[config.mk]
export PLATFORM = ihp-sg13g2
export DESIGN_NAME = button_conditioner
export DESIGN_NICKNAME = d
export VERILOG_FILES = /design/src/rtl/button_conditioner.sv
export SDC_FILE = /design/constraint.sdc
export NUM_CORES = 1
export LEC_CHECK = 0
export CORE_ASPECT_RATIO = 0.6
export CORE_MARGIN = 30
export CORE_UTILIZATION = 39
export CTS_CLUSTER_SIZE = 8
export DETAILED_ROUTE_END_ITERATION = 12
export DONT_BUFFER_PORTS = 1
export PLACE_DENSITY_LB_ADDON = 0.12
export SYNTH_ARGS = -nofsm -noshare
export SYNTH_HDL_FRONTEND = slang
export SYNTH_SLANG_ARGS = --single-unit
export TNS_END_PERCENT = 1
[constraint.sdc]
create_clock -name clk -period 3.18 [get_ports clk]
set_input_delay 0.636 -clock clk [delete_from_list [all_inputs] [get_ports clk]]
set_output_delay 0.636 -clock clk [all_outputs]
set_load 0.1 [all_outputs]
[src/rtl/button_conditioner.sv]
// button_conditioner
// Turns raw, bouncy, asynchronous push-button pins into clean clk-domain
// signals. Each button has its own independent pipeline:
//   2-FF synchronizer -> polarity normalisation -> stable-time debouncer
//   -> registered press/release pulses -> auto-repeat FSM.
// btn_level is active-high (1 = pressed) whatever the pin polarity.

module button_conditioner #(
   parameter int NUM_BTN         = 2,
   parameter bit ACTIVE_LOW      = 1'b1,
   parameter int DEBOUNCE_CYCLES = 1000000,
   parameter int REPEAT_DELAY    = 50000000,
   parameter int REPEAT_PERIOD   = 10000000
) (
   input  logic               clk,
   input  logic               rst,
   input  logic [NUM_BTN-1:0] btn_raw,
   output logic [NUM_BTN-1:0] btn_level,
   output logic [NUM_BTN-1:0] btn_press,
   output logic [NUM_BTN-1:0] btn_release,
   output logic [NUM_BTN-1:0] btn_repeat
);

   // Debounce counter only needs to reach DEBOUNCE_CYCLES-1.
   localparam int DEB_CLOG = $clog2(DEBOUNCE_CYCLES + 1);
   localparam int DEB_W    = (DEB_CLOG < 1) ? 1 : DEB_CLOG;

   // Repeat counter covers the longer of the two repeat intervals.
   localparam int REP_MAX  = (REPEAT_DELAY > REPEAT_PERIOD) ? REPEAT_DELAY : REPEAT_PERIOD;
   localparam int REP_CLOG = $clog2(REP_MAX + 1);
   localparam int REP_W    = (REP_CLOG < 1) ? 1 : REP_CLOG;

   // Pin value that means "not pressed"; synchronizers reset to it so that
   // leaving reset never looks like a press.
   localparam logic RELEASED_PIN = ACTIVE_LOW;

   // A zero delay turns auto-repeat off entirely.
   localparam bit REPEAT_EN = (REPEAT_DELAY > 0);

   localparam logic [DEB_W-1:0] DEB_LAST    = DEB_W'((DEBOUNCE_CYCLES > 0) ? DEBOUNCE_CYCLES - 1 : 0);
   localparam logic [DEB_W-1:0] DEB_ZERO    = DEB_W'(0);
   localparam logic [DEB_W-1:0] DEB_ONE     = DEB_W'(1);
   localparam logic [REP_W-1:0] DELAY_LAST  = REP_W'((REPEAT_DELAY > 0) ? REPEAT_DELAY - 1 : 0);
   localparam logic [REP_W-1:0] PERIOD_LAST = REP_W'((REPEAT_PERIOD > 0) ? REPEAT_PERIOD - 1 : 0);
   localparam logic [REP_W-1:0] REP_ZERO    = REP_W'(0);
   localparam logic [REP_W-1:0] REP_ONE     = REP_W'(1);

   typedef enum logic [1:0] {
      ST_IDLE   = 2'd0,
      ST_DELAY  = 2'd1,
      ST_REPEAT = 2'd2
   } rep_state_t;

   for (genvar b = 0; b < NUM_BTN; b++) begin : g_btn

      logic             sync1_r;
      logic             sync2_r;
      logic             pressed_s;

      logic             level_r;
      logic             level_nxt_s;
      logic [DEB_W-1:0] deb_cnt_r;
      logic [DEB_W-1:0] deb_cnt_nxt_s;
      logic             rise_s;
      logic             fall_s;

      logic             press_r;
      logic             release_r;

      rep_state_t       state_r;
      rep_state_t       state_nxt_s;
      logic [REP_W-1:0] rep_cnt_r;
      logic [REP_W-1:0] rep_cnt_nxt_s;
      logic             repeat_r;
      logic             repeat_nxt_s;

      // Two-flop synchronizer bringing the asynchronous pin into clk domain.
      always_ff @(posedge clk or posedge rst) begin
         if (rst) begin
            sync1_r <= RELEASED_PIN;
            sync2_r <= RELEASED_PIN;
         end else begin
            sync1_r <= btn_raw[b];
            sync2_r <= sync1_r;
         end
      end

      // Normalise polarity: pressed_s is 1 while the button is held.
      assign pressed_s = sync2_r ^ ACTIVE_LOW;

      // Debounce: accept a new level only after it has differed from the
      // current level for DEBOUNCE_CYCLES consecutive cycles; any return to
      // the old level restarts qualification from zero.
      always_comb begin
         level_nxt_s   = level_r;
         deb_cnt_nxt_s = deb_cnt_r;
         rise_s        = 1'b0;
         fall_s        = 1'b0;
         if (pressed_s == level_r) begin
            deb_cnt_nxt_s = DEB_ZERO;
         end else if (deb_cnt_r == DEB_LAST) begin
            level_nxt_s   = pressed_s;
            deb_cnt_nxt_s = DEB_ZERO;
            rise_s        = pressed_s;
            fall_s        = ~pressed_s;
         end else begin
            deb_cnt_nxt_s = deb_cnt_r + DEB_ONE;
         end
      end

      // Debounced level plus press/release pulses registered on the same
      // edge, so each pulse lines up with the first cycle of the new level.
      always_ff @(posedge clk or posedge rst) begin
         if (rst) begin
            level_r   <= 1'b0;
            deb_cnt_r <= DEB_ZERO;
            press_r   <= 1'b0;
            release_r <= 1'b0;
         end else begin
            level_r   <= level_nxt_s;
            deb_cnt_r <= deb_cnt_nxt_s;
            press_r   <= rise_s;
            release_r <= fall_s;
         end
      end

      // Auto-repeat next state. The FSM leaves IDLE on the same edge that
      // raises btn_level, so the DELAY count starts in the btn_press cycle
      // and the registered repeat pulse lands exactly REPEAT_DELAY cycles
      // later. A release always wins and suppresses any pending pulse.
      always_comb begin
         state_nxt_s   = state_r;
         rep_cnt_nxt_s = rep_cnt_r;
         repeat_nxt_s  = 1'b0;
         if (fall_s) begin
            state_nxt_s   = ST_IDLE;
            rep_cnt_nxt_s = REP_ZERO;
         end else begin
            case (state_r)
               ST_IDLE: begin
                  if (rise_s && REPEAT_EN) begin
                     state_nxt_s   = ST_DELAY;
                     rep_cnt_nxt_s = REP_ZERO;
                  end else begin
                     state_nxt_s   = ST_IDLE;
                     rep_cnt_nxt_s = REP_ZERO;
                  end
               end
               ST_DELAY: begin
                  if (rep_cnt_r == DELAY_LAST) begin
                     repeat_nxt_s  = 1'b1;
                     state_nxt_s   = ST_REPEAT;
                     rep_cnt_nxt_s = REP_ZERO;
                  end else begin
                     rep_cnt_nxt_s = rep_cnt_r + REP_ONE;
                  end
               end
               ST_REPEAT: begin
                  if (rep_cnt_r == PERIOD_LAST) begin
                     repeat_nxt_s  = 1'b1;
                     rep_cnt_nxt_s = REP_ZERO;
                  end else begin
                     rep_cnt_nxt_s = rep_cnt_r + REP_ONE;
                  end
               end
               default: begin
                  state_nxt_s   = ST_IDLE;
                  rep_cnt_nxt_s = REP_ZERO;
               end
            endcase
         end
      end

      // Auto-repeat state, counter and registered repeat pulse.
      always_ff @(posedge clk or posedge rst) begin
         if (rst) begin
            state_r   <= ST_IDLE;
            rep_cnt_r <= REP_ZERO;
            repeat_r  <= 1'b0;
         end else begin
            state_r   <= state_nxt_s;
            rep_cnt_r <= rep_cnt_nxt_s;
            repeat_r  <= repeat_nxt_s;
         end
      end

      assign btn_level[b]   = level_r;
      assign btn_press[b]   = press_r;
      assign btn_release[b] = release_r;
      assign btn_repeat[b]  = repeat_r;

   end : g_btn

   button_conditioner_checker #(
      .NUM_BTN (NUM_BTN)
   ) u_checker (
      .clk         (clk),
      .rst         (rst),
      .btn_level   (btn_level),
      .btn_press   (btn_press),
      .btn_release (btn_release),
      .btn_repeat  (btn_repeat)
   );

endmodule

// button_conditioner_checker
// Output-relationship properties that must hold for every button.
module button_conditioner_checker #(
   parameter int NUM_BTN = 2
) (
   input logic               clk,
   input logic               rst,
   input logic [NUM_BTN-1:0] btn_level,
   input logic [NUM_BTN-1:0] btn_press,
   input logic [NUM_BTN-1:0] btn_release,
   input logic [NUM_BTN-1:0] btn_repeat
);

   localparam logic [NUM_BTN-1:0] NONE = '0;

   // A press pulse never coincides with a repeat pulse.
   a_press_not_repeat: assert property (@(posedge clk) disable iff (rst)
      ((btn_press & btn_repeat) == NONE));

   // A release pulse never coincides with a repeat pulse.
   a_release_not_repeat: assert property (@(posedge clk) disable iff (rst)
      ((btn_release & btn_repeat) == NONE));

   // Press pulses only while the debounced level is high.
   a_press_level: assert property (@(posedge clk) disable iff (rst)
      ((btn_press & ~btn_level) == NONE));

   // Release pulses only while the debounced level is low.
   a_release_level: assert property (@(posedge clk) disable iff (rst)
      ((btn_release & btn_level) == NONE));

   // Repeat pulses only while the button is held.
   a_repeat_level: assert property (@(posedge clk) disable iff (rst)
      ((btn_repeat & ~btn_level) == NONE));

endmodule

==> flow_summary_export.csv, run 1 <==
group,metric,value,unit
clock_network,cts_root_buffer,"buf_8",
timing,fin_skew,0.00453,ns
global_routing,gr-total-overflow,0,
clock_network,clockBufferDepth,2,
setup_path,reg2reg_depth,6,
run_status,violations,"max-fanout violations",
synth,synthCells,571,
timing,finalSetupTns,0,ns
synth,ys_seq_area_share,52.6,%
pwr,max-vdd-ir-drop,0.00528,V
setup_path,required,3.35,ns
timing,max-slew-margin-rel,78.5,%
clock_network,hold_buffers,0,
clock_network,cts_setup_buffers,0,
final_layout,drive_above_1_share,6.42,%
route,drt-total-wl,14300,um
synth,ys_types,33,
setup_path,crit_path_max_incr_delay,0.39,ns
place,place.gp.congestion,0.461,
final_layout,final_cell_mix,"dfrbpq_1 (108), nor2_1 (73), xnor2_1 (52)",
floorplanning,design.die.area,49300,um2
floorplanning,ios,12,
global_routing,antenna_found_initial,0,
pwr,clkPwrFrac,37.7,%
clock_network,insertion_delay,0.30,ns
clock_network,ctsResizeCount,0,
run_status,status,"finished, violations left",
synth,ys_warn_count,1,
global_routing,first_global_vias,4042,
setup_path,cp.arrival,1.98,ns
timing,finalCritPeriodShare,56.9,%
final_layout,layout_commonest_cell,"dfrbpq_1",
global_routing,grt_max_degree,17,
timing,fmax,553,MHz
setup_path,slowest_stage,"nand4_1",
clock_network,cts_tree,"done",
setup_path,crit_path_start,"g_btn[1].deb_cnt_r[0]$_DFF_PP0_",
setup_path,worstReg2RegStart,"g_btn[1].deb_cnt_r[0]$_DFF_PP0_",
setup_path,cpMostUsedCell,"buf_1",
timing,tightestPinTransition,0.538,ns
setup_path,cp_max_fo,8,
floorplanning,die_x,267,um
setup_path,regToRegSetupSlack,1.37,ns
timing,grt_setup_unrepaired,"no",
clock_network,cts.sinks,108,
place,port_buffers,0,
pwr,comb_power_share,1.1,%
timing,fin_crit,1.81,ns
pwr,cellPowerDensity,286,nW/um2
final_layout,antenna_cells,0,
timing,slew_viol_final,0,
timing,fanout_violations,1,
pwr,power.total,3.02,mW
clock_network,cts.htree.levels,4,
global_routing,gr-usage-all-layers,4.09,%
floorplanning,num_rows,32,
clock_network,path_clk_slew,0.03,ns
pwr,switchingPower,0.414,mW
setup_path,crit_chain,"nand4_1, nor4_2, and4_1, buf_1, buf_1, nor3_1",
timing,hold_viol_final,0,
synth,avgSynthCellArea,17.6,um2
timing,setup-violations-final,0,
global_routing,grt_pass1_wl,24200,um
route,drt_iter0_markers,120,
final_layout,area_growth,5.03,%
setup_path,worstSetupPathType,"reg -> reg",
route,wl_metal4,64,um
pwr,power.internal,2.61,mW
setup_path,endpoint,"g_btn[1].rep_cnt_r[15]$_DFF_PP0_",
hold_path,hold_path.class,"reg -> reg",
place,post_dp_cell_area,9800,um2
route,vias,3735,
route,antenna_left,0,
clock_network,cts_buffers,17,
floorplanning,start_util,40.2,%
setup_path,endpoint_kind,"flop",
setup_path,start_kind,"flop",
floorplanning,die_y,184,um
synth,syn_nets,575,
flow_run,drv_cap,0,
pwr,p_leak,951,nW
route,detailroute.wirelength.metal3,7520,um
setup_path,worst-path-stages,6,
floorplanning,taps,0,
pwr,p_sw_share,13.7,%
route,firstDrtPassIters,4,
route,avgRoutedWirePerCell,24.8,um
synth,synth_area,10100,um2
route,wl_metal2,6720,um
synth,ys_seq_elements,108,
final_layout,n_fill_cell,1481,
final_layout,fin_nets,578,
synth,synthFlopType,"dfrbpq_1",
route,top_layer,"Metal4",
floorplanning,core_area,25000,um2
setup_path,crit_buf_inv,2,
route,via_per_inst,6.48,
setup_path,r2r_end,"g_btn[1].rep_cnt_r[15]$_DFF_PP0_",
final_layout,stdcell_area,10600,um2
route,drc,0,
pwr,seqPwrFrac,61.2,%
place,dpl.hpwl,10600,um
setup_path,crit_family,"simple AND/OR/NAND/NOR gates",
==> per-layer routing <==
metal | up-vias | GRT usage, %
Metal5 | - | 0
Metal4 | 0 | 0
Metal2 | 1706 | 8.71
Metal1 | 2009 | -
Metal3 | 20 | 7.73
==> synth_stat cells (all sizes together) (10+ instances only) <==
cell type / instances / area, um2
dfrbpq: 108 / 5290
nor2: 84 / 650
xnor2: 52 / 755
buf: 45 / 475
nor3: 43 / 397
nand2: 40 / 290
xor2: 38 / 552
nand3: 32 / 290
nand4: 26 / 283
nor4: 24 / 316
inv: 23 / 125
and4: 10 / 145
==> through the flow <==
| step | hold WS, ns | std cells | setup WS, ns | utilization [%] |
|---|---|---|---|---|
| 2_1_floorplan | 0.184 | 571 | 0.481 | - |
| 3_3_place_gp | 0.184 | 555 | 1.46 | 39.2 |
| 3_5_place_dp | 0.184 | 555 | 1.36 | 39.2 |
| 4_1_cts | 0.203 | 576 | 1.37 | 42.3 |
| 5_1_grt | 0.200 | 576 | 1.21 | 42.3 |
| 6_report | 0.194 | 576 | 1.37 | 42.3 |
==> layout make-up <==
class | instances | area, um2 | area share [%]
clock buffer | 17 | 749 | 7.09
clock inverter | 4 | 21.8 | 0.206
timing repair buffer | 29 | 210 | 1.99
inverter | 23 | 125 | 1.18
sequential | 108 | 5290 | 50.0
multi-input combinational | 395 | 4180 | 39.5
==> power groups by stage <==
stage,Clock [mW],Combinational [mW],Sequential (mW)
after floorplan,0,0.0241,1.87
after global placement,0,0.0344,1.87
after detailed placement,0,0.0348,1.87
after CTS,1.17,0.0349,1.85
after global routing,1.22,0.0384,1.85
final,1.14,0.0335,1.85
==> logic make-up after synthesis <==
kind of cell	count (synthesis)	synth area share, %
AOI/OAI and AO/OA	15	1.62
xor gates and xnor gates	90	13.0
buffers and inverters	68	5.97
DFF	108	52.6
and+or+nand+nor	290	26.9
==> flip-flops by register name, indices dropped and copies added, names as in the netlist <==
register and count:
g_btn.sync1_r 2, g_btn.press_r 2, g_btn.state_r 4, g_btn.release_r 2, g_btn.level_r 2, g_btn.repeat_r 2, g_btn.rep_cnt_r 52, g_btn.sync2_r 2
g_btn.deb_cnt_r 40
==> how the worst min path moves through the flow <==
stage | from | end | depth (start not counted)
floorplan | g_btn[0].sync1_r$_DFF_PP1_ | g_btn[0].sync2_r$_DFF_PP1_ | 0
global placement | g_btn[0].sync1_r$_DFF_PP1_ | g_btn[0].sync2_r$_DFF_PP1_ | 0
detailed placement | g_btn[0].sync1_r$_DFF_PP1_ | g_btn[0].sync2_r$_DFF_PP1_ | 0
CTS | g_btn[0].sync1_r$_DFF_PP1_ | g_btn[0].sync2_r$_DFF_PP1_ | 0
global route | g_btn[0].sync1_r$_DFF_PP1_ | g_btn[0].sync2_r$_DFF_PP1_ | 0
finish | g_btn[0].sync1_r$_DFF_PP1_ | g_btn[0].sync2_r$_DFF_PP1_ | 0
Note: power is estimated with default switching activity, not from simulation.
==> run 2, diff against run 1 <==
clock period = 1.59 ns   (was 3.18 ns; I/O delays follow)
==> run 2 against run 1 <==
Against the previous run: clock power increased by 100%; final cell count increased by 4.2%; utilization increased by 0.83 points; clock-buffer cell count unchanged; largest power group unchanged; largest cell class unchanged; sequential power increased by 100%; wire length increased by 5.0%; sequential share of layout area decreased by 0.96 points; register-to-register slack got worse by 1.3 ns; the run still ends with max-fanout violations unresolved.
==> flow_summary_export.csv, run 2 (same netlist as run 1, synthesis figures left out) <==
group,metric,value,unit
run_status,status,"finished, violations left",
run_status,violations,"max-fanout violations",
global_routing,gr-usage-all-layers,4.27,%
clock_network,cts.htree.levels,4,
setup_path,worstSetupPathType,"reg -> reg",
final_layout,reg.largest.list,"g_btn.rep_cnt_r: 52 flops, g_btn.deb_cnt_r: 40 flops, g_btn.state_r: 4 flops",
timing,finalSetupTns,0,ns
setup_path,cp.arrival,1.65,ns
place,dp_slack,0.119,ns
final_layout,area_growth,7.08,%
timing,max-slew-margin-rel,80.0,%
floorplanning,design.die.area,49300,um2
clock_network,cts.sinks,108,
floorplanning,core_area,25000,um2
clock_network,cts_buffers,17,
setup_path,cp_max_fo,6,
route,antenna_left,0,
pwr,power.total,6.06,mW
pwr,cellPowerDensity,562,nW/um2
route,drc,0,
global_routing,first_global_vias,4179,
route,via_per_inst,6.32,
clock_network,cts_tree,"done",
final_layout,layout_commonest_cell,"dfrbpq_1",
clock_network,cts_setup_buffers,0,
place,port_buffers,0,
flow_run,drv_cap,0,
place,place.gp.congestion,0.461,
global_routing,grt_max_degree,17,
floorplanning,ios,12,
clock_network,hold_buffers,0,
final_layout,regMostFlops,"g_btn.rep_cnt_r",
timing,finalCritPeriodShare,93.1,%
timing,fmax,676,MHz
final_layout,antenna_cells,0,
timing,slew_viol_final,0,
final_layout,largest_reg_flops,52,
clock_network,insertion_delay,0.30,ns
setup_path,endpoint_kind,"flop",
clock_network,path_clk_slew,0.03,ns
pwr,max-vdd-ir-drop,0.0112,V
setup_path,required,1.76,ns
floorplanning,die_y,184,um
pwr,p_leak,938,nW
timing,fin_crit,1.48,ns
timing,fin_ws,0.110,ns
global_routing,antenna_found_initial,0,
final_layout,final_cell_mix,"dfrbpq_1 (108), nor2_1 (73), xnor2_1 (52)",
floorplanning,taps,0,
timing,grt_setup_unrepaired,"no",
global_routing,gr-total-overflow,0,
clock_network,clockBufferDepth,2,
timing,fin_skew,0.00458,ns
timing,tightestPinTransition,0.502,ns
setup_path,start_kind,"flop",
floorplanning,num_rows,32,
floorplanning,die_x,267,um
global_routing,grt_pass1_wl,25100,um
route,firstDrtPassIters,4,
timing,fanout_violations,1,
final_layout,fin_nets,602,
route,drt_iter0_markers,140,
route,avgRoutedWirePerCell,25.0,um
route,vias,3790,
clock_network,cts_root_buffer,"buf_8",
floorplanning,start_util,40.2,%
hold_path,hold_path.class,"in -> reg",
final_layout,drive_above_1_share,7.83,%
route,drt-total-wl,15000,um
timing,hold_viol_final,0,
clock_network,ctsResizeCount,0,
place,dpl.hpwl,11200,um
timing,setup-violations-final,0,
run 2: where the power goes:
group | switching [mW] | internal, mW | total, mW
clock | 0.778 | 1.51 | 2.29
combinational | 0.0517 | 0.0181 | 0.0699
sequential | 0.0112 | 3.69 | 3.70
run 2: cell type report:
class | count | area, um2
Timing Repair Buffer | 53 | 415
Multi-Input combinational cell | 395 | 4180
Inverter | 23 | 127
Clock buffer | 17 | 749
Clock inverter | 4 | 21.8
Sequential cell | 108 | 5290
Fill cell | 1492 | 14200
run 2: worst paths after layout:
path	start	end	slack, ns	cells past startpoint
setup reg to reg	g_btn[1].rep_cnt_r[20]$_DFF_PP0_	g_btn[1].rep_cnt_r[21]$_DFF_PP0_	0.11	6
setup / recovery	g_btn[1].rep_cnt_r[20]$_DFF_PP0_	g_btn[1].rep_cnt_r[21]$_DFF_PP0_	0.11	6
hold reg to reg	g_btn[0].sync1_r$_DFF_PP1_	g_btn[0].sync2_r$_DFF_PP1_	0.19	0
hold / removal	btn_raw[0]	g_btn[0].sync1_r$_DFF_PP1_	0.07	1
max in group asynchronous	rst	g_btn[1].deb_cnt_r[14]$_DFF_PP0_	0.90	3
min in group asynchronous	rst	g_btn[0].level_r$_DFFE_PP0P_	0.20	1
run 2: critical path: stages, from the launching register on:
cell	delay, ns
dfrbpq_1	0.23
nand4_1	0.17
nor4_1	0.37
nand3_1	0.19
buf_1	0.14
a21oi_2	0.17
nor3_1	0.08
run 2: metal layers:
layer / wire length [um] / track usage, % / up-vias / part of all wire (%)
Metal1: - / - / 2048 / -
Metal2: 7160 / 9.17 / 1721 / 48
Metal3: 7760 / 8.01 / 21 / 52
Metal4: 104 / 0 / 0 / 0.69
Metal5: 0 / 0 / - / 0
run 2: per-stage QoR:
step	cells	hold slack (ns)	util [%]	instance area (um2)
6_report	600	0.0682	43.1	10800
5_1_grt	600	0.0352	43.1	10800
4_1_cts	597	0.0461	43.0	10800
3_5_place_dp	576	0.187	39.9	9990
3_3_place_gp	576	0.184	39.9	9990
2_1_floorplan	571	0.184	-	10100
==> run 3, diff against run 2 <==
MAX_ROUTING_LAYER = Metal4   (was default)
==> run 3 against run 2 <==
Against the previous run: the run still ends with max-fanout violations unresolved; register-to-register slack about the same; combinational power about the same; die area unchanged; critical path depth unchanged; largest power group unchanged; clock skew about the same; critical endpoint unchanged; hold slack got worse by 0.00067 ns; setup slack improved by 0.0080 ns; utilization unchanged; flip-flop and latch count unchanged; clock power about the same; global-route usage increased by 1.7 points.
==> flow_summary_export.csv, run 3 (same netlist as run 1, synthesis figures left out) <==
group,metric,value,unit
final_layout,regArea,5290,um2
flow_run,drv_cap,0,
clock_network,insertion_delay,0.30,ns
route,avgRoutedWirePerCell,25.1,um
place,placed_cells,576,
setup_path,regToRegSetupSlack,0.12,ns
run_status,status,"finished, violations left",
final_layout,layout_commonest_cell,"dfrbpq_1",
floorplanning,num_rows,32,
setup_path,endpoint_kind,"flop",
setup_path,slowest_stage,"nor4_1",
floorplanning,die_x,267,um
setup_path,endpoint,"g_btn[1].rep_cnt_r[21]$_DFF_PP0_",
final_layout,fin_nets,602,
floorplanning,start_util,40.2,%
global_routing,grt_pass1_wl,25200,um
run_status,violations,"max-fanout violations",
clock_network,cts_buffers,17,
place,dpl.hpwl,11200,um
setup_path,reg2reg_depth,6,
route,drt-total-wl,15000,um
route,antenna_left,0,
pwr,cellPowerDensity,563,nW/um2
final_layout,multiInputGateArea,4180,um2
place,place.gp.congestion,0.565,
place,port_buffers,0,
global_routing,grt_max_degree,17,
final_layout,n_fill_cell,1492,
floorplanning,die_y,184,um
clock_network,cts_root_buffer,"buf_8",
timing,finalSetupTns,0,ns
timing,tightestPinTransition,0.502,ns
timing,fanout_violations,1,
timing,setup-violations-final,0,
clock_network,cts_tree,"done",
pwr,p_leak,938,nW
timing,hold_viol_final,0,
setup_path,worstSetupPathType,"reg -> reg",
pwr,max-vdd-ir-drop,0.0111,V
floorplanning,core_area,25000,um2
route,vias,3787,
final_layout,final_cell_mix,"dfrbpq_1 (108), nor2_1 (73), xnor2_1 (52)",
clock_network,path_clk_slew,0.03,ns
final_layout,largest_reg_flops,52,
route,drc,0,
hold_path,hold_path.class,"in -> reg",
route,firstDrtPassIters,4,
clock_network,cts.sinks,108,
pwr,seqPwrFrac,61.0,%
floorplanning,design.die.area,49300,um2
global_routing,antenna_found_initial,0,
setup_path,required,1.76,ns
pwr,power.internal,5.22,mW
setup_path,cp_max_fo,6,
timing,grt_setup_unrepaired,"no",
setup_path,cp.arrival,1.64,ns
clock_network,cts.htree.levels,4,
final_layout,antenna_cells,0,
setup_path,r2r_end,"g_btn[1].rep_cnt_r[21]$_DFF_PP0_",
pwr,comb_power_share,1.2,%
final_layout,stdcell_count,600,
global_routing,first_global_vias,4194,
final_layout,area_growth,7.08,%
timing,max-slew-margin-rel,80.0,%
timing,fin_crit,1.47,ns
final_layout,regMostFlops,"g_btn.rep_cnt_r",
timing,slew_viol_final,0,
pwr,clkPwrFrac,37.8,%
clock_network,clockBufferDepth,2,
setup_path,crit_path_start,"g_btn[1].rep_cnt_r[20]$_DFF_PP0_",
pwr,switchingPower,0.844,mW
route,drt_iter0_markers,132,
pwr,p_sw_share,13.9,%
route,via_per_inst,6.31,
timing,finalCritPeriodShare,92.6,%
setup_path,worstReg2RegStart,"g_btn[1].rep_cnt_r[20]$_DFF_PP0_",
global_routing,gr-usage-all-layers,5.93,%
final_layout,reg.largest.list,"g_btn.rep_cnt_r: 52 flops, g_btn.deb_cnt_r: 40 flops, g_btn.state_r: 4 flops",
setup_path,crit_path_max_incr_delay,0.36,ns
timing,fmax,680,MHz
floorplanning,ios,12,
final_layout,drive_above_1_share,7.83,%
floorplanning,taps,0,
setup_path,crit_chain,"nand4_1, nor4_1, nand3_1, buf_1, a21oi_2, nor3_1",
setup_path,start_kind,"flop",
timing,fin_skew,0.00466,ns
global_routing,gr-total-overflow,0,
## run 3: cell counts in the layout (fill, tap and decap cells not counted)
Identical to the previous run, type by type.
## run 3: area by class of cell
type	count	area share, %
Clock inverter	4	0.202
Multi-Input combinational cell	395	38.7
Inverter	23	1.18
Clock buffer	17	6.95
Sequential cell	108	49.1
Timing Repair Buffer	53	3.85
## run 3: worst min-delay path by stage
stage	start	endpoint	slack [ns]	cells after the start
floorplan	g_btn[0].sync1_r$_DFF_PP1_	g_btn[0].sync2_r$_DFF_PP1_	0.18	0
global placement	g_btn[0].sync1_r$_DFF_PP1_	g_btn[0].sync2_r$_DFF_PP1_	0.18	0
detailed placement	g_btn[0].sync1_r$_DFF_PP1_	g_btn[0].sync2_r$_DFF_PP1_	0.19	0
CTS	btn_raw[0]	g_btn[0].sync1_r$_DFF_PP1_	0.05	1
global route	btn_raw[0]	g_btn[0].sync1_r$_DFF_PP1_	0.04	1
finish	btn_raw[0]	g_btn[0].sync1_r$_DFF_PP1_	0.07	1
## run 3: critical path, delay by kind of cell, from the launching register on
family	cells	cell delay (ns)
buf+inv	1	0.14
flops	1	0.23
compound gates	1	0.17
simple gates	4	0.80
## run 3: routing by layer
metal / vias to the layer above / wire (um) / GRT usage [%]
Metal1: 2048 / - / -
Metal2: 1725 / 7190 / 9.19
Metal3: 14 / 7780 / 8.00
Metal4: 0 / 80 / 0
Metal5: - / 0 / -
## run 3: power groups by stage
stage	clock network (mW)	registers, mW	logic, mW
after detailed placement	0	3.74	0.0729
after CTS	2.34	3.70	0.0734
after global routing	2.44	3.70	0.0800
final	2.29	3.70	0.0702
after global placement	0	3.73	0.0725
after floorplan	0	3.74	0.0483
## run 3: through the flow
| step | hold WS [ns] | setup WS (ns) | instance area, um2 | utilization [%] | power [mW] |
|---|---|---|---|---|---|
| floorplan | 0.184 | 0.119 | 10100 | - | 3.78 |
| global placement | 0.184 | 0.140 | 9990 | 39.9 | 3.81 |
| detailed placement | 0.187 | 0.119 | 9990 | 39.9 | 3.81 |
| CTS | 0.0461 | 0.131 | 10800 | 43.0 | 6.12 |
| global route | 0.0363 | 0.00583 | 10800 | 43.1 | 6.22 |
| finish | 0.0675 | 0.118 | 10800 | 43.1 | 6.07 |
## run 3: timing repair
action	4_1_cts	5_1_grt
hold buffers	0	0
setup buffers	0	3
endpoints found under the setup margin	0	2
gates resized for setup	0	0
